File: config.mk
export PLATFORM = ihp-sg13g2
export DESIGN_NAME = rng_ctrl_mc_flat
export DESIGN_NICKNAME = d
export VERILOG_FILES = /design/src/rtl/rng_pkg.sv /design/src/rtl/rng_ctrl_mc_if.sv /design/src/rtl/rng_word_packer.sv /design/src/rtl/rng_ctrl_mc.sv /design/src/flat_wrapper.sv
export SDC_FILE = /design/constraint.sdc
export NUM_CORES = 1
export LEC_CHECK = 0
export BUFFER_PORTS_ARGS = -buffer_cell sg13g2_buf_4
export CORE_ASPECT_RATIO = 0.6
export CORE_MARGIN = 17
export CORE_UTILIZATION = 45
export DETAILED_ROUTE_END_ITERATION = 7
export GPL_TIMING_DRIVEN = 1
export PLACE_DENSITY = 0.66
export SYNTH_ARGS = -nofsm -noshare
export SYNTH_HDL_FRONTEND = slang
export SYNTH_SLANG_ARGS = --single-unit
File: constraint.sdc
create_clock -name CLK -period 4.03 [get_ports CLK]
set_input_delay 0.806 -clock CLK [delete_from_list [all_inputs] [get_ports CLK]]
set_output_delay 0.806 -clock CLK [all_outputs]
set_load 0.02 [all_outputs]
File: src/rtl/rng_pkg.sv
// Shared types and helpers for the multi-channel RNG controller.
// Holds the source-mode and overflow-policy encodings plus the bytes-per-word helper.
package rng_pkg;

    typedef enum logic {
        MODE_SINGLE = 1'b0,
        MODE_XOR    = 1'b1
    } mode_e;

    typedef enum logic {
        OVF_HALT = 1'b0,
        OVF_DROP = 1'b1
    } ovf_e;

    localparam int DROP_W = 16;

    function automatic int bpw(input int word_w);
        return word_w / 8;
    endfunction

endpackage

File: src/rtl/rng_ctrl_mc_if.sv
// Sample-input / FIFO-output bus of the RNG controller.
// The master side feeds samples and FIFO status; the slave side is the controller.
interface rng_ctrl_mc_if #(
    parameter int NCH      = 4,
    parameter int SAMPLE_W = 16,
    parameter int WORD_W   = 32
);
    logic [NCH*SAMPLE_W-1:0] DATA_IN;
    logic [NCH-1:0]          DATA_RE;
    logic                    FIFO_FULL;
    logic [WORD_W:0]         DATA_OUT;
    logic                    DATA_WE;

    modport master (
        output DATA_IN,
        output DATA_RE,
        output FIFO_FULL,
        input  DATA_OUT,
        input  DATA_WE
    );

    modport slave (
        input  DATA_IN,
        input  DATA_RE,
        input  FIFO_FULL,
        output DATA_OUT,
        output DATA_WE
    );
endinterface

File: src/rtl/rng_word_packer.sv
// Serial-to-parallel packer: shifts random bits in at the LSB and flags the
// cycle in which the WORD_W-th bit arrives, presenting the full word combinationally.
module rng_word_packer #(
    parameter int WORD_W = 32
) (
    input  logic              clk,
    input  logic              rst_n,
    input  logic              rnd_bit,
    input  logic              valid,
    input  logic              clear,
    output logic [WORD_W-1:0] word,
    output logic              word_done
);
    localparam int CNT_W = $clog2(WORD_W);
    localparam logic [CNT_W-1:0] LAST_IDX = CNT_W'(WORD_W - 1);

    logic [WORD_W-2:0] shift_reg;
    logic [CNT_W-1:0]  cnt_reg;

    // The completing bit is never stored; it goes straight into the LSB of the output.
    assign word      = {shift_reg, rnd_bit};
    assign word_done = valid && (cnt_reg == LAST_IDX);

    always_ff @(posedge clk or negedge rst_n) begin
        if (!rst_n) begin
            shift_reg <= '0;
            cnt_reg   <= '0;
        end else if (clear) begin
            shift_reg <= '0;
            cnt_reg   <= '0;
        end else if (valid) begin
            if (word_done) begin
                shift_reg <= '0;
                cnt_reg   <= '0;
            end else begin
                shift_reg <= {shift_reg[WORD_W-3:0], rnd_bit};
                cnt_reg   <= cnt_reg + 1'b1;
            end
        end
    end

endmodule

File: src/rtl/rng_ctrl_mc.sv
// Multi-channel RNG controller: derives one bit per accepted sample event, packs
// words for the FIFO with DMA "last" tagging, byte budget and overflow policy.
module rng_ctrl_mc
    import rng_pkg::*;
#(
    parameter int NCH      = 4,
    parameter int SAMPLE_W = 16,
    parameter int WORD_W   = 32,
    parameter int CW       = 32,
    localparam int CSW     = (NCH > 1) ? $clog2(NCH) : 1
) (
    input  logic              CLK,
    input  logic              RST_X,
    rng_ctrl_mc_if.slave      bus,
    input  logic              GO,
    input  logic              STOP,
    input  logic              MODE,
    input  logic [CSW-1:0]    CH_SEL,
    input  logic [NCH-1:0]    CH_EN,
    input  logic              OVF_MODE,
    output logic              RUN,
    output logic              OVER,
    output logic [DROP_W-1:0] DROP_CNT,
    input  logic [CW-1:0]     SEND_BYTES,
    output logic [CW-1:0]     SENT_BYTES,
    input  logic [CW-1:0]     DMA_BYTES,
    output logic [CW-1:0]     SUM_DATA
);
    localparam int BPW = bpw(WORD_W);
    localparam logic [CW-1:0] BPW_C   = CW'(BPW);
    localparam logic [CW:0]   BPW_EXT = (CW+1)'(BPW);
    localparam logic [DROP_W-1:0] DROP_MAX = {DROP_W{1'b1}};

    mode_e             mode_reg;
    ovf_e              ovf_reg;
    logic [CSW-1:0]    ch_sel_reg;
    logic [NCH-1:0]    ch_en_reg;
    logic              run_reg;
    logic              over_reg;
    logic [DROP_W-1:0] drop_cnt_reg;
    logic [CW-1:0]     sent_reg;
    logic [CW-1:0]     sum_reg;
    logic [CW-1:0]     dma_cnt_reg;

    logic [SAMPLE_W-1:0] samples [NCH];

    for (genvar gi = 0; gi < NCH; gi++) begin : g_unpack
        assign samples[gi] = bus.DATA_IN[gi*SAMPLE_W +: SAMPLE_W];
    end

    logic [SAMPLE_W-1:0] sel_sample;
    logic [SAMPLE_W-1:0] xor_sample;
    logic [SAMPLE_W-1:0] src_sample;
    logic                sel_re;
    logic                xor_re;
    logic                src_re;

    always_comb begin
        sel_sample = '0;
        sel_re     = 1'b0;
        if (int'(ch_sel_reg) < NCH) begin
            sel_sample = samples[ch_sel_reg];
            sel_re     = bus.DATA_RE[ch_sel_reg];
        end
        xor_sample = '0;
        for (int i = 0; i < NCH; i++) begin
            if (ch_en_reg[i]) begin
                xor_sample = xor_sample ^ samples[i];
            end
        end
        // An empty mask must never produce an event, hence the explicit |ch_en_reg.
        xor_re = (|ch_en_reg) && ((bus.DATA_RE & ch_en_reg) == ch_en_reg);
        if (mode_reg == MODE_XOR) begin
            src_sample = xor_sample;
            src_re     = xor_re;
        end else begin
            src_sample = sel_sample;
            src_re     = sel_re;
        end
    end

    logic              accept;
    logic [WORD_W-1:0] word;
    logic              word_done;
    logic              write;
    logic              overflow;
    logic              last;
    logic [CW-1:0]     sent_next;
    logic [CW:0]       dma_sum;

    assign accept = run_reg && !STOP && !GO && src_re;

    rng_word_packer #(
        .WORD_W (WORD_W)
    ) u_packer (
        .clk       (CLK),
        .rst_n     (RST_X),
        .rnd_bit   (src_sample[0]),
        .valid     (accept),
        .clear     (STOP),
        .word      (word),
        .word_done (word_done)
    );

    assign write     = word_done && !bus.FIFO_FULL;
    assign overflow  = word_done && bus.FIFO_FULL;
    assign sent_next = sent_reg + BPW_C;
    // One extra bit keeps the packet-boundary compare exact near the top of the range.
    assign dma_sum   = {1'b0, dma_cnt_reg} + BPW_EXT;
    assign last      = (dma_sum >= {1'b0, DMA_BYTES});

    assign bus.DATA_WE  = write;
    assign bus.DATA_OUT = write ? {last, word} : '0;

    always_ff @(posedge CLK or negedge RST_X) begin
        if (!RST_X) begin
            mode_reg     <= MODE_SINGLE;
            ovf_reg      <= OVF_HALT;
            ch_sel_reg   <= '0;
            ch_en_reg    <= '0;
            run_reg      <= 1'b0;
            over_reg     <= 1'b0;
            drop_cnt_reg <= '0;
            sent_reg     <= '0;
            sum_reg      <= '0;
            dma_cnt_reg  <= '0;
        end else if (STOP) begin
            mode_reg     <= MODE_SINGLE;
            ovf_reg      <= OVF_HALT;
            ch_sel_reg   <= '0;
            ch_en_reg    <= '0;
            run_reg      <= 1'b0;
            over_reg     <= 1'b0;
            drop_cnt_reg <= '0;
            sent_reg     <= '0;
            sum_reg      <= '0;
            dma_cnt_reg  <= '0;
        end else if (GO) begin
            if (!run_reg) begin
                run_reg    <= 1'b1;
                mode_reg   <= mode_e'(MODE);
                ovf_reg    <= ovf_e'(OVF_MODE);
                ch_sel_reg <= CH_SEL;
                ch_en_reg  <= CH_EN;
            end
        end else if (accept) begin
            sum_reg <= sum_reg + CW'(src_sample);
            if (write) begin
                sent_reg    <= sent_next;
                dma_cnt_reg <= last ? '0 : (dma_cnt_reg + BPW_C);
                if ((SEND_BYTES != '0) && (sent_next >= SEND_BYTES)) begin
                    run_reg <= 1'b0;
                end
            end else if (overflow) begin
                over_reg <= 1'b1;
                if (ovf_reg == OVF_HALT) begin
                    run_reg <= 1'b0;
                end else if (drop_cnt_reg != DROP_MAX) begin
                    drop_cnt_reg <= drop_cnt_reg + 1'b1;
                end
            end
        end
    end

    assign RUN        = run_reg;
    assign OVER       = over_reg;
    assign DROP_CNT   = drop_cnt_reg;
    assign SENT_BYTES = sent_reg;
    assign SUM_DATA   = sum_reg;

endmodule

File: src/flat_wrapper.sv
// flat-port wrapper written by rule: the top's interface ports become plain ports
module rng_ctrl_mc_flat import rng_pkg::*;
#(
    parameter int NCH      = 4,
    parameter int SAMPLE_W = 16,
    parameter int WORD_W   = 32,
    parameter int CW       = 32,
    localparam int CSW     = (NCH > 1) ? $clog2(NCH) : 1
)
  (CLK, RST_X, GO, STOP, MODE, CH_SEL, CH_EN, OVF_MODE, RUN, OVER, DROP_CNT, SEND_BYTES, SENT_BYTES, DMA_BYTES, SUM_DATA, bus_DATA_IN, bus_DATA_RE, bus_FIFO_FULL, bus_DATA_OUT, bus_DATA_WE);
  rng_ctrl_mc_if #(.NCH(NCH), .SAMPLE_W(SAMPLE_W), .WORD_W(WORD_W)) bus_i ();
  input  logic CLK;
  input  logic RST_X;
  input  logic GO;
  input  logic STOP;
  input  logic MODE;
  input  logic [CSW-1:0] CH_SEL;
  input  logic [NCH-1:0] CH_EN;
  input  logic OVF_MODE;
  output logic RUN;
  output logic OVER;
  output logic [DROP_W-1:0] DROP_CNT;
  input  logic [CW-1:0] SEND_BYTES;
  output logic [CW-1:0] SENT_BYTES;
  input  logic [CW-1:0] DMA_BYTES;
  output logic [CW-1:0] SUM_DATA;
  input wire logic [$bits(bus_i.DATA_IN)-1:0] bus_DATA_IN;
  input wire logic [$bits(bus_i.DATA_RE)-1:0] bus_DATA_RE;
  input wire logic [$bits(bus_i.FIFO_FULL)-1:0] bus_FIFO_FULL;
  output wire logic [$bits(bus_i.DATA_OUT)-1:0] bus_DATA_OUT;
  output wire logic [$bits(bus_i.DATA_WE)-1:0] bus_DATA_WE;
  assign bus_i.DATA_IN = bus_DATA_IN;
  assign bus_i.DATA_RE = bus_DATA_RE;
  assign bus_i.FIFO_FULL = bus_FIFO_FULL;
  assign bus_DATA_OUT = bus_i.DATA_OUT;
  assign bus_DATA_WE = bus_i.DATA_WE;
  rng_ctrl_mc #(.NCH(NCH), .SAMPLE_W(SAMPLE_W), .WORD_W(WORD_W), .CW(CW)) u_core (.CLK(CLK), .RST_X(RST_X), .bus(bus_i), .GO(GO), .STOP(STOP), .MODE(MODE), .CH_SEL(CH_SEL), .CH_EN(CH_EN), .OVF_MODE(OVF_MODE), .RUN(RUN), .OVER(OVER), .DROP_CNT(DROP_CNT), .SEND_BYTES(SEND_BYTES), .SENT_BYTES(SENT_BYTES), .DMA_BYTES(DMA_BYTES), .SUM_DATA(SUM_DATA));
endmodule
; ---- Word level (Yosys, flattened, before mapping)
; Index checks and enable logic that the tools add are counted.
[op_classes]
n_eq_ne = 8
reduce_logical = 27
div = 0
magnitude_cmp = 4
mul = 0
bitwise_logic = 5
muxes = 61
addsub = 6
shifts = 0
[ops]
columns = cell, count
row1 = two-way mux 32 bit, 12
row2 = two-way mux 16 bit, 14
row3 = two-way mux 31 bit, 3
row4 = adder 32 x 3 -> 32 bit (second input constant), 2
row5 = bitwise XOR 16 bit, 3
row6 = adder 32 x 3 -> 33 bit (second input constant), 1
row7 = greater-or-equal comparator 33 x 32 -> 1 bit, 1
row8 = two-way mux 33 bit, 1
row9 = adder 32 x 16 -> 32 bit, 1
row10 = binary-select mux 16 bit (select 2 bit), 1
row11 = greater-or-equal comparator 32 bit, 1
row12 = nonzero test 32 bit, 1
row13 = two-way mux 1 bit, 20
row14 = adder 16 x 1 -> 16 bit (second input constant), 1
row15 = != test 16 bit (second input constant), 1
row16 = two-way mux 5 bit, 3
row17 = two-way mux 4 bit, 3
row18 = nonzero test 2 bit, 6
row19 = logical AND 1 bit, 8
row20 = != test 4 bit (second input constant), 2
row21 = AND reduction 4 bit, 2
row22 = two-way mux 2 bit, 3
row23 = AND reduction 6 bit, 1
row24 = adder 5 x 1 -> 5 bit (second input constant), 1
row25 = 15 further kinds, 19
[totals]
latch_bits = 0
n_memories = 0
romBits = 0
ram_bits = 0
out_inout_bits = 116
ff_bits = 158

; ---- Logic depth before layout (Yosys ltp)
; Gate-level depths: netlist of run 1.
[depth]
word_depth = 12
mapped_depth = 21
mapped_depth_nobuf = 13

; ---- Modules after synthesis
; Synthesis of run 1 repeated with hierarchy kept, for this count alone.
[unflattened]
hier_cells = 1884
area_unflattened_um2 = 24425.9
[by_module_without_submodules]
columns = module, cells_each, instances, seq_area_each_um2, area_each_um2
row1 = rng_ctrl_mc, 1723, 1, 5780.7, 21541.0
row2 = rng_word_packer, 161, 1, 1763.6, 2884.9

; ---- Worst setup path before layout of run 1
; OpenSTA, ideal clock, no wires.
[synth_path]
path_kind = input to output
start = input port bus_DATA_RE[2]
end = output port bus_DATA_OUT[10]
path_slack_ps = 863
path_stages = 15
required_ps = 3224
t_arrival_ps = 2361
path_buffers = 6
cell_sequence = nor2b_1 -> nor4_1 -> nand3_1 -> a21oi_2 -> and3_1 -> buf_2 -> and4_1 -> buf_2 -> nand2b_1 -> buf_4 -> inv_1 -> buf_4 -> buf_2 -> buf_1 -> and2_1
[synth_via]
elab_chain_cells = 8
elab_cells_between_ends = 10
cone_classes = eq/ne: 1 / mux: 4 / bitwise: 1 / reduce/logical: 4
[synth_lines]
columns = element, line
row1 = "start, declared", flat_wrapper.sv:28  ; input wire logic [$bits(bus_i.DATA_RE)-1:0] bus_DATA_RE;
row2 = bitwise AND 4 bit, rng_ctrl_mc.sv:72  ; xor_re = (|ch_en_reg) && ((bus.DATA_RE & ch_en_reg) == ch_en_reg);
row3 = equality test 4 bit, rng_ctrl_mc.sv:72
row4 = logical AND 1 bit, rng_ctrl_mc.sv:72
row5 = two-way mux 1 bit *, rng_ctrl_mc.sv:73  ; if (mode_reg == MODE_XOR) begin
row6 = logical AND 1 bit *, rng_ctrl_mc.sv:91  ; assign accept = run_reg && !STOP && !GO && src_re;
row7 = logical AND 1 bit *, rng_word_packer.sv:22  ; assign word_done = valid && (cnt_reg == LAST_IDX);
row8 = logical AND 1 bit *, rng_ctrl_mc.sv:105  ; assign write = word_done && !bus.FIFO_FULL;
row9 = two-way mux 33 bit *, rng_ctrl_mc.sv:113  ; assign bus.DATA_OUT = write ? {last, word} : '0;
row10 = "end, declared", flat_wrapper.sv:30  ; output wire logic [$bits(bus_i.DATA_OUT)-1:0] bus_DATA_OUT;
; Mark *: on every way between the ends. The rest lies on a longest branch, timed or not. The select of a mux whose other input is x is not followed.

; ---- Worst setup path in the final report of run 1
[layout_path]
start = register u_core.dma_cnt_reg[3]
end = output port bus_DATA_OUT[32]
[layout_via]
elab_chain_cells = 3
[layout_lines]
columns = element, line
row1 = "start, declared", rng_ctrl_mc.sv:43  ; logic [CW-1:0] dma_cnt_reg;
row2 = "start signal, assigned", rng_ctrl_mc.sv:150  ; dma_cnt_reg <= last ? '0 : (dma_cnt_reg + BPW_C);
row3 = adder 32 x 3 -> 33 bit, rng_ctrl_mc.sv:109  ; assign dma_sum = {1'b0, dma_cnt_reg} + BPW_EXT;
row4 = greater-or-equal comparator 33 x 32 -> 1 bit, rng_ctrl_mc.sv:110  ; assign last = (dma_sum >= {1'b0, DMA_BYTES});
row5 = two-way mux 33 bit, rng_ctrl_mc.sv:113
; No other way between the ends.

==> flow_summary.ini, run 1 <==
[timing]
finalSetupTns_ns = 0
fin_crit_sh = 0.915
drv_fanout = 1
finClkSkew_ns = 0.0103
period_needed_ns = 3.69
slew_headroom = 0.831
hold_violations = 0
fmax_mhz = 271
finalMaxSlewViolations = 0
setup_viol = 0
worst_pin_slew_ns = 0.424
rsz0062_at_grt = false

[detailed_routing]
metal3_length_mm = 28.6
metal2_length_mm = 28.2
finalWirelength_mm = 58.0
drt_first_pass_iters = 4
ant_nets = 0
drc = 0
metal4_length_mm = 1.20
drtIter0Drc = 728
viasPerCell = 6.47
vias = 13055
wl_per_cell_um = 28.7

[placed_design]
dp_hpwl_mm = 46.9
portBuffers = 258
dp_cells = 1963
place_congestion = 0.530

[clock_tree]
ctsResizeCount = 0
clk_pin_slew_worst_paths_ns = 0.02
cts_root_buf = buf_16
h-tree-depth = 5
cts-buffers-inserted = 49
cts_sinks = 154
ctsHoldBuffers = 0
post-cts-setup-buffers = 0
clkLatencyLatePin_ns = 0.30
cts_tree = built
clockBufferDepth = 3

[worst_setup_path]
worstPathRequired_ns = 3.22
cp.arrival_ns = 2.88
end_kind = output port
r2r_cells = 14
reg2reg_slack_ns = 0.74
reg2reg_to = u_core.dma_cnt_reg[23]
crit_path_max_fanout = 8
cp-start-kind = flop
r2r-start = u_core.dma_cnt_reg[3]
crit_type = reg2out

[global_routing]
grtUsagemetal3 = 0.195
grt_pass1_wl_mm = 89.6
grt_use_metal4 = 0.000243
antenna_found_initial = 0
grt_use_total = 0.107
top_usage_layer = Metal2
grt_max_degree = 17
first_global_vias = 13291
gr-usage-metal2 = 0.234
overflow = 0

[die]
design.die.area_um2 = 70100
coreArea_um2 = 51500
taps = 0
fp.dieW_um = 331
rows = 46
die_h_um = 212
initial_utilization = 0.461
io_pins = 261

[synth]
synthesis.area_um2 = 23800
yosysSeqAreaShare = 0.317
synth.distinct_cells = 35
yosysWarnings = 1
syn_inst = 1794
postSynthAreaPerCell_um2 = 13.2
synth-seq-cells = 154

[run]
maxCapViolCount = 0

[pwr]
sw_frac_of_total = 0.185
p_int_mw = 4.08
power_frac_comb = 0.091
total_power_mw = 5.01
powerDensity_nw_per_um2 = 175
leakage_nw = 1640
seqPwrFrac = 0.425
ir_worst_vdd_uv = 3690
switching_power_uw = 927
clockPowerShare = 0.484

[final_layout]
num_antenna_cells = 0
final_layout_size_suffix_gt1_frac = 0.160
multi_input_area_um2 = 13300
fillers = 2874
finalNetCount = 2159
largest_reg_flops = 32
finalNonFillerCells = 2018
area_growth_syn_to_layout_pct = 20.0
regArea_um2 = 7540

[min_path]
min_from = u_core.dma_cnt_reg[31]
hold_path.class = reg2reg
hold_depth = 2
whs_endpoint = u_core.dma_cnt_reg[31]

[outcome]
status = complete, but fails checks
failed_checks = fanout limit
==> cells in the final DEF, fill, tap and decap left out, types with 3 or more instances in the layout <==
cell type	instances
nor2_1	119
a221oi_1	33
a21oi_1	130
nand4_1	49
inv_1	119
buf_1	136
dfrbpq_1	154
buf_16	49
a21o_1	64
and2_1	61
buf_4	259
a21oi_2	4
nor2_2	3
and3_1	20
xor2_1	13
nand2_1	182
nand3b_1	17
mux4_1	17
and4_1	11
nor4_1	14
or2_1	16
o21ai_1	176
xnor2_1	75
a22oi_1	56
or4_1	5
nor4_2	4
nand2b_1	46
nor3_1	48
nor2b_1	36
or3_1	15
nand3_1	65
mux2_1	17
==> stage by stage <==
step                utilization  setup slack [ns]  instance area, um2  hold slack [ns]
global route              0.554            0.0475               28500            0.307
CTS                       0.554             0.284               28500            0.290
detailed placement        0.510             0.482               26300            0.283
floorplan                     -             0.863               23800            0.269
global placement          0.510             0.594               26300            0.277
finish                    0.554             0.342               28500            0.294
==> power by group through the flow <==
stage	Sequential (mW)	Combinational (mW)	Clock (mW)
after floorplan	2.14	0.264	0
after global placement	2.14	0.444	0
after detailed placement	2.14	0.451	0
after CTS	2.13	0.454	2.43
after global routing	2.13	0.502	2.50
final	2.13	0.456	2.42
==> how the worst max path moves through the flow <==
stage                                      start                   to  slack (ns)  cells past startpoint
after floorplan                   bus_DATA_RE[2]     bus_DATA_OUT[10]        0.86                     15
after global placement           bus_DATA_IN[53]  u_core.SUM_DATA[27]        0.59                     16
after detailed placement         bus_DATA_IN[21]  u_core.SUM_DATA[31]        0.48                     16
after CTS                 u_core.dma_cnt_reg[13]     bus_DATA_OUT[32]        0.28                     11
after global routing       u_core.dma_cnt_reg[3]     bus_DATA_OUT[32]        0.05                     11
final                      u_core.dma_cnt_reg[3]     bus_DATA_OUT[32]        0.34                     11
==> cell families (layout without fill, tap and decap cells) <==
family	count (synthesis)	in the layout	share of synthesized area
DFF	154	154	0.317
buffers and inverters	341	564	0.121
muxes	34	34	0.0402
AOI/OAI and AO/OA	463	463	0.199
other	1	2	0.000305
xor gates and xnor gates	88	88	0.0538
and+or+nand+nor	713	713	0.268
==> critical path, cell delays in order (launching register included) <==
cell and delay [ns]:
dfrbpq_1 0.27, and4_1 0.31, nand3_1 0.19, nor4_2 0.36
nand4_1 0.43, or3_1 0.30, o21ai_1 0.13, a221oi_1 0.16
and2_1 0.11, a21oi_1 0.11, and2_1 0.12, buf_4 0.11
==> cells in the mapped netlist <==
cell      instances  area share
mux2_1           17       0.013
buf_4            23       0.014
a21o_1           64       0.034
xor2_1           13      0.0079
o21ai_1         176       0.067
a221oi_1         33       0.020
or4_1             5      0.0031
nor4_2            4      0.0037
dfrbpq_1        154        0.32
nand3b_1         17      0.0091
nand2_2           2     0.00092
a21oi_2           4      0.0024
nor2b_1          36       0.014
nand3_1          65       0.025
and2_1           61       0.023
mux4_1           17       0.027
and4_1           11      0.0067
xnor2_1          75       0.046
or2_1            16      0.0061
a22oi_1          56       0.026
nand4_1          49       0.022
inv_1           113       0.026
nand2_1         182       0.056
buf_1           141       0.043
nor2_2            3      0.0014
or3_1            15      0.0080
buf_8            22       0.022
nor2_1          119       0.036
and3_1           20       0.011
nor4_1           14      0.0064
tielo             1     0.00031
a21oi_1         130       0.050
buf_2            42       0.016
nand2b_1         46       0.018
nor3_1           48       0.018
==> layout make-up <==
class | instances | area share
flip-flops and latches | 154 | 0.264
tie cells | 2 | 0.000509
clock inverters | 6 | 0.00114
inverters | 113 | 0.0216
clock buffers | 49 | 0.0779
repair buffers | 396 | 0.167
multi-input cells | 1298 | 0.468
==> layer usage <==
| layer | share of wire | vias up |
|---|---|---|
| Metal4 | 0.021 | 0 |
| Metal5 | 0 | - |
| Metal2 | 0.49 | 6118 |
| Metal3 | 0.49 | 254 |
| Metal1 | - | 6683 |
Power figures use the tool's default switching activity.
==> inputs of run 2 (changes only) <==
==> constraint.sdc (replaced) <==
create_clock -name CLK -period 3.4 [get_ports CLK]
set_input_delay 0.68 -clock CLK [delete_from_list [all_inputs] [get_ports CLK]]
set_output_delay 0.68 -clock CLK [all_outputs]
set_load 0.02 [all_outputs]
==> flow_summary.ini, run 2 (same netlist as run 1, synthesis figures left out) <==
[outcome]
status = complete, but fails checks
failed_checks = fanout limit

[pwr]
switching_power_mw = 1.09
p_int_mw = 4.83
power_frac_comb = 0.092
powerDensity_nw_per_um2 = 206
ir_worst_vdd_uv = 5590
leakage_nw = 1620
seqPwrFrac = 0.425
sw_frac_of_total = 0.184
clockPowerShare = 0.483

[global_routing]
grt_max_degree = 17
first_global_vias = 13382
grt_use_metal4 = 0.000910
gr-usage-metal2 = 0.239
top_usage_layer = Metal2
antenna_found_initial = 0
grtUsagemetal3 = 0.194
grt_use_total = 0.108
grt_pass1_wl_mm = 90.1
overflow = 0

[min_path]
hold_depth = 2
whs_endpoint = u_core.dma_cnt_reg[31]
hold_path.class = reg2reg
min_from = u_core.dma_cnt_reg[31]

[timing]
finalSetupTns_ns = 0
hold_violations = 0
slew_headroom = 0.834
finClkSkew_ns = 0.00959
fin_crit_sh = 0.926
fmax_mhz = 318
drv_fanout = 1
rsz0062_at_grt = false
finalMaxSlewViolations = 0
worst_pin_slew_ns = 0.416
setup_viol = 0
period_needed_ns = 3.15

[worst_setup_path]
worstPathRequired_ns = 2.72
crit_buf_inv = 2
crit_family = simple AND/OR/NAND/NOR gates
reg2reg_to = u_core.SUM_DATA[26]
crit_path_max_fanout = 8
cp-start-kind = flop
r2r_cells = 15
reg2reg_slack_ns = 0.34
end_kind = output port
crit_type = reg2out
max_stage_delay_ns = 0.28
cp_slowest_cell = a221oi_1
r2r-start = u_core.ch_sel_reg[0]
crit_chain = and3_1 -> nand4_1 -> nor4_2 -> nand4_1 -> buf_2 -> or3_1 -> a221oi_1 -> and2_1 -> a21oi_2 -> and2_1 -> buf_4
cp.arrival_ns = 2.47

[placed_design]
placed_area_um2 = 26400
place_congestion = 0.533
dp_hpwl_mm = 47.3
portBuffers = 258

[clock_tree]
clkLatencyLatePin_ns = 0.30
h-tree-depth = 5
clk_pin_slew_worst_paths_ns = 0.02
cts-buffers-inserted = 49
ctsHoldBuffers = 0
cts_root_buf = buf_16
cts_tree = built
clockBufferDepth = 3
cts_sinks = 154

[final_layout]
finalNetCount = 2183
final_layout_size_suffix_gt1_frac = 0.170
largest_reg_flops = 32
final_common_cell = buf_4
layout_common_cells = buf_4, nand2_1, o21ai_1
area_growth_syn_to_layout_pct = 21.0
num_antenna_cells = 0
fin_area_um2 = 28800

[die]
initial_utilization = 0.461
rows = 46
design.die.area_um2 = 70100
io_pins = 261
fp.dieW_um = 331
die_h_um = 212
coreArea_um2 = 51500
taps = 0

[detailed_routing]
drtIter0Drc = 655
viasPerCell = 6.39
ant_nets = 0
finalWirelength_mm = 58.7
vias = 13050
drt_first_pass_iters = 5
drc = 0
wl_per_cell_um = 28.8

[run]
maxCapViolCount = 0
run 2: cell type report:
| type | count | area, um2 |
|---|---|---|
| multi-input combinational | 1298 | 13400 |
| tie | 2 | 14.5 |
| inverter | 113 | 615 |
| sequential | 154 | 7550 |
| fill | 2872 | 22700 |
| clock buffer | 49 | 2220 |
| clock inverter | 6 | 32.7 |
| timing repair buffer | 420 | 4970 |
run 2: timing repair:
| item | 4_1_cts | 5_1_grt |
|---|---|---|
| resized for setup | 0 | 14 |
| pin swaps | 0 | 8 |
| setup buffers | 1 | 9 |
| setup endpoints to repair | 1 | 11 |
run 2: how the worst max path moves through the flow:
stage | from | end | slack, ns | cells after the start
final | u_core.dma_cnt_reg[13] | bus_DATA_OUT[32] | 0.25 | 11
after global routing | u_core.dma_cnt_reg[3] | bus_DATA_OUT[32] | 0.00006 | 15
after CTS | u_core.dma_cnt_reg[7] | bus_DATA_OUT[32] | 0.05 | 14
after detailed placement | bus_DATA_IN[21] | u_core.SUM_DATA[31] | 0.18 | 15
after global placement | bus_DATA_IN[21] | u_core.SUM_DATA[31] | 0.27 | 15
after floorplan | bus_DATA_RE[2] | bus_DATA_OUT[10] | 0.48 | 15
run 2: tightest hold or removal path, cell delays in order, from the launching register on:
cell,delay (ns)
dfrbpq_1,0.18
a21oi_1,0.05
a21oi_1,0.03
run 2: per-layer routing:
metal,routed length [um],up-vias,part of all wire
Metal5,6,-,0.00010
Metal4,1480,2,0.025
Metal3,28500,280,0.48
Metal2,28800,6031,0.49
Metal1,-,6737,-
run 2: power by group through the flow:
stage	clock, mW	combinational, mW	sequential (mW)
5_1_grt	2.98	0.601	2.52
3_3_place_gp	0	0.529	2.53
4_1_cts	2.88	0.544	2.52
3_5_place_dp	0	0.540	2.54
6_report	2.86	0.546	2.52
2_1_floorplan	0	0.313	2.53
run 2: stage by stage:
stage | utilization | std cells | setup slack, ns | hold WS (ns) | power, mW
after CTS | 0.556 | 2033 | 0.0479 | 0.296 | 5.95
after detailed placement | 0.512 | 1977 | 0.180 | 0.287 | 3.08
after global routing | 0.559 | 2042 | 0.0000564 | 0.304 | 6.10
final | 0.559 | 2042 | 0.251 | 0.291 | 5.93
after floorplan | - | 1795 | 0.485 | 0.269 | 2.85
after global placement | 0.512 | 1977 | 0.271 | 0.280 | 3.06
==> inputs of run 3 (changes only) <==
--- a/config.mk
+++ b/config.mk
@@ -14,4 +14,5 @@
 export PLACE_DENSITY = 0.66
 export SYNTH_ARGS = -nofsm -noshare
 export SYNTH_HDL_FRONTEND = slang
+export SYNTH_HIERARCHICAL = 1
 export SYNTH_SLANG_ARGS = --single-unit
==> flow_summary.ini, run 3 <==
[outcome]
status = complete, but fails checks
failed_checks = fanout limit

[pwr]
power_frac_comb = 0.084
ir_worst_vdd_uv = 2740
sw_frac_of_total = 0.179
switching_power_mw = 1.05
total_power_mw = 5.86
p_int_mw = 4.81
leakage_nw = 1690
powerDensity_nw_per_um2 = 198
seqPwrFrac = 0.429
clockPowerShare = 0.487

[die]
coreArea_um2 = 53400
die_h_um = 214
design.die.area_um2 = 71800
rows = 47
taps = 0
fp.dieW_um = 335
io_pins = 261
initial_utilization = 0.458

[final_layout]
num_antenna_cells = 0
largest_reg_flops = 32
layout_common_cells = buf_4, nor2_1, nand2_1
final_layout_size_suffix_gt1_frac = 0.168
finalNonFillerCells = 2143
multi_input_area_um2 = 14200
final_common_cell = buf_4
final_util = 0.553
fillers = 3028
finalNetCount = 2284
area_growth_syn_to_layout_pct = 20.9
regArea_um2 = 7540

[global_routing]
overflow = 0
grt_pass1_wl_mm = 92.8
grt_max_degree = 17
antenna_found_initial = 0
first_global_vias = 13802
grt_use_total = 0.108

[timing]
finalSetupTns_ns = 0
hold_violations = 0
finalMaxSlewViolations = 0
fin_crit_sh = 0.947
slew_headroom = 0.766
holdWs_ns = 0.290
worst_pin_slew_ns = 0.587
finClkSkew_ns = 0.00754
fmax_mhz = 311
setup_viol = 0
drv_fanout = 1
period_needed_ns = 3.22

[detailed_routing]
wl_per_cell_um = 28.3
drtIter0Drc = 721
drt_first_pass_iters = 5
viasPerCell = 6.31
vias = 13527
finalWirelength_mm = 60.6
drc = 0
ant_nets = 0

[synth]
synth_comb_area_leader = simple AND/OR/NAND/NOR gates
synth_area_leaders = dfrbpq_1, o21ai_1, nor2_1
synthTopCellsByCount = nor2_1, nand2_1, o21ai_1
synth_mux_area_frac = 0.0332
postSynthAreaPerCell_um2 = 13.0
synth-seq-cells = 154
synth-compound-area-share = 0.171
yosysSeqAreaShare = 0.309
synth.most_common_cell = nor2_1
synthesis.area_um2 = 24400
synthSimpleGateAreaFrac = 0.304
synth_xor_xnor_area_share = 0.0707
syn_inst = 1884
netlist.area_leader.share = 0.309
synth_top_area_cell = dfrbpq_1
synth.distinct_cells = 38
yosysWarnings = 5
synth_flop_cell = dfrbpq_1

[placed_design]
dp_cells = 2073
dp_hpwl_mm = 49.4
portBuffers = 258
place_congestion = 0.559

[clock_tree]
cts_root_buf = buf_16
clk_pin_slew_worst_paths_ns = 0.02
cts_sinks = 154
cts_tree = built
cts-buffers-inserted = 49
clockBufferDepth = 3
clkLatencyLatePin_ns = 0.29
h-tree-depth = 5

[worst_setup_path]
r2r-start = u_core/dma_cnt_reg[12]
crit_type = reg2out
r2r_cells = 17
end_kind = output port
crit_start = u_core/dma_cnt_reg[12]
reg2reg_to = u_core/dma_cnt_reg[5]
reg2reg_slack_ns = 0.35
cp.arrival_ns = 2.54
worstPathRequired_ns = 2.72
cp-start-kind = flop
crit_path_max_fanout = 5

[run]
maxCapViolCount = 0

[min_path]
hold_path.class = reg2reg
hold_depth = 2
min_from = u_core/OVER
whs_endpoint = u_core/OVER
-- run 3: kinds of logic (layout without fill, tap and decap cells) --
group | after synthesis | after routing
flops | 154 | 154
xor+xnor | 119 | 119
compound gates | 422 | 422
mux | 26 | 26
other cells | 1 | 2
simple gates | 847 | 847
buf+inv | 315 | 573
-- run 3: critical path, cell delays in order (launching register included) --
cell	delay (ns)
dfrbpq_1	0.26
and4_2	0.26
nand4_1	0.16
buf_1	0.11
nor4_2	0.20
mux2_1	0.22
a221oi_1	0.21
nor2b_2	0.18
a22oi_1	0.08
nand2_1	0.04
a21oi_1	0.10
nor2b_1	0.11
o21ai_1	0.15
nor2_1	0.07
buf_4	0.09
-- run 3: how the worst max path moves through the flow --
stage                            end  slack, ns
floorplan           bus_DATA_OUT[23]       0.32
global placement    bus_DATA_OUT[16]       0.24
finish              bus_DATA_OUT[32]       0.18
detailed placement  bus_DATA_OUT[21]       0.19
CTS                 bus_DATA_OUT[32]       0.09
global route        bus_DATA_OUT[32]      -0.02
-- run 3: what timing repair did --
item | in CTS | in global routing
setup buffers | 0 | 15
hold buffers | 0 | 0
gates resized for setup | 0 | 11
setup endpoints to repair | 0 | 34
-- run 3: cell type report --
type | instances | area share
Clock inverter | 6 | 0.00111
Multi-Input combinational cell | 1414 | 0.479
Sequential cell | 154 | 0.256
Inverter | 84 | 0.0156
Clock buffer | 49 | 0.0753
Timing Repair Buffer | 434 | 0.173
Tie cell | 2 | 0.000492
-- run 3: metrics by stage --
step,area [um2],worst slack (ns)
4_1_cts,29400,0.0922
5_1_grt,29500,-0.0158
6_report,29500,0.180
3_5_place_dp,27100,0.191
3_3_place_gp,27100,0.239
2_1_floorplan,24400,0.319
-- run 3: power by group through the flow --
stage | Clock, mW | Sequential (mW) | Combinational [mW]
6_report | 2.85 | 2.51 | 0.494
2_1_floorplan | 0 | 2.52 | 0.301
3_5_place_dp | 0 | 2.53 | 0.487
5_1_grt | 2.96 | 2.51 | 0.539
4_1_cts | 2.87 | 2.51 | 0.489
3_3_place_gp | 0 | 2.53 | 0.478
-- run 3: routing by layer --
metal	wire length (um)	global-route usage
Metal5	189	0.00109
Metal4	1560	0.00121
Metal3	29600	0.192
Metal2	29300	0.243
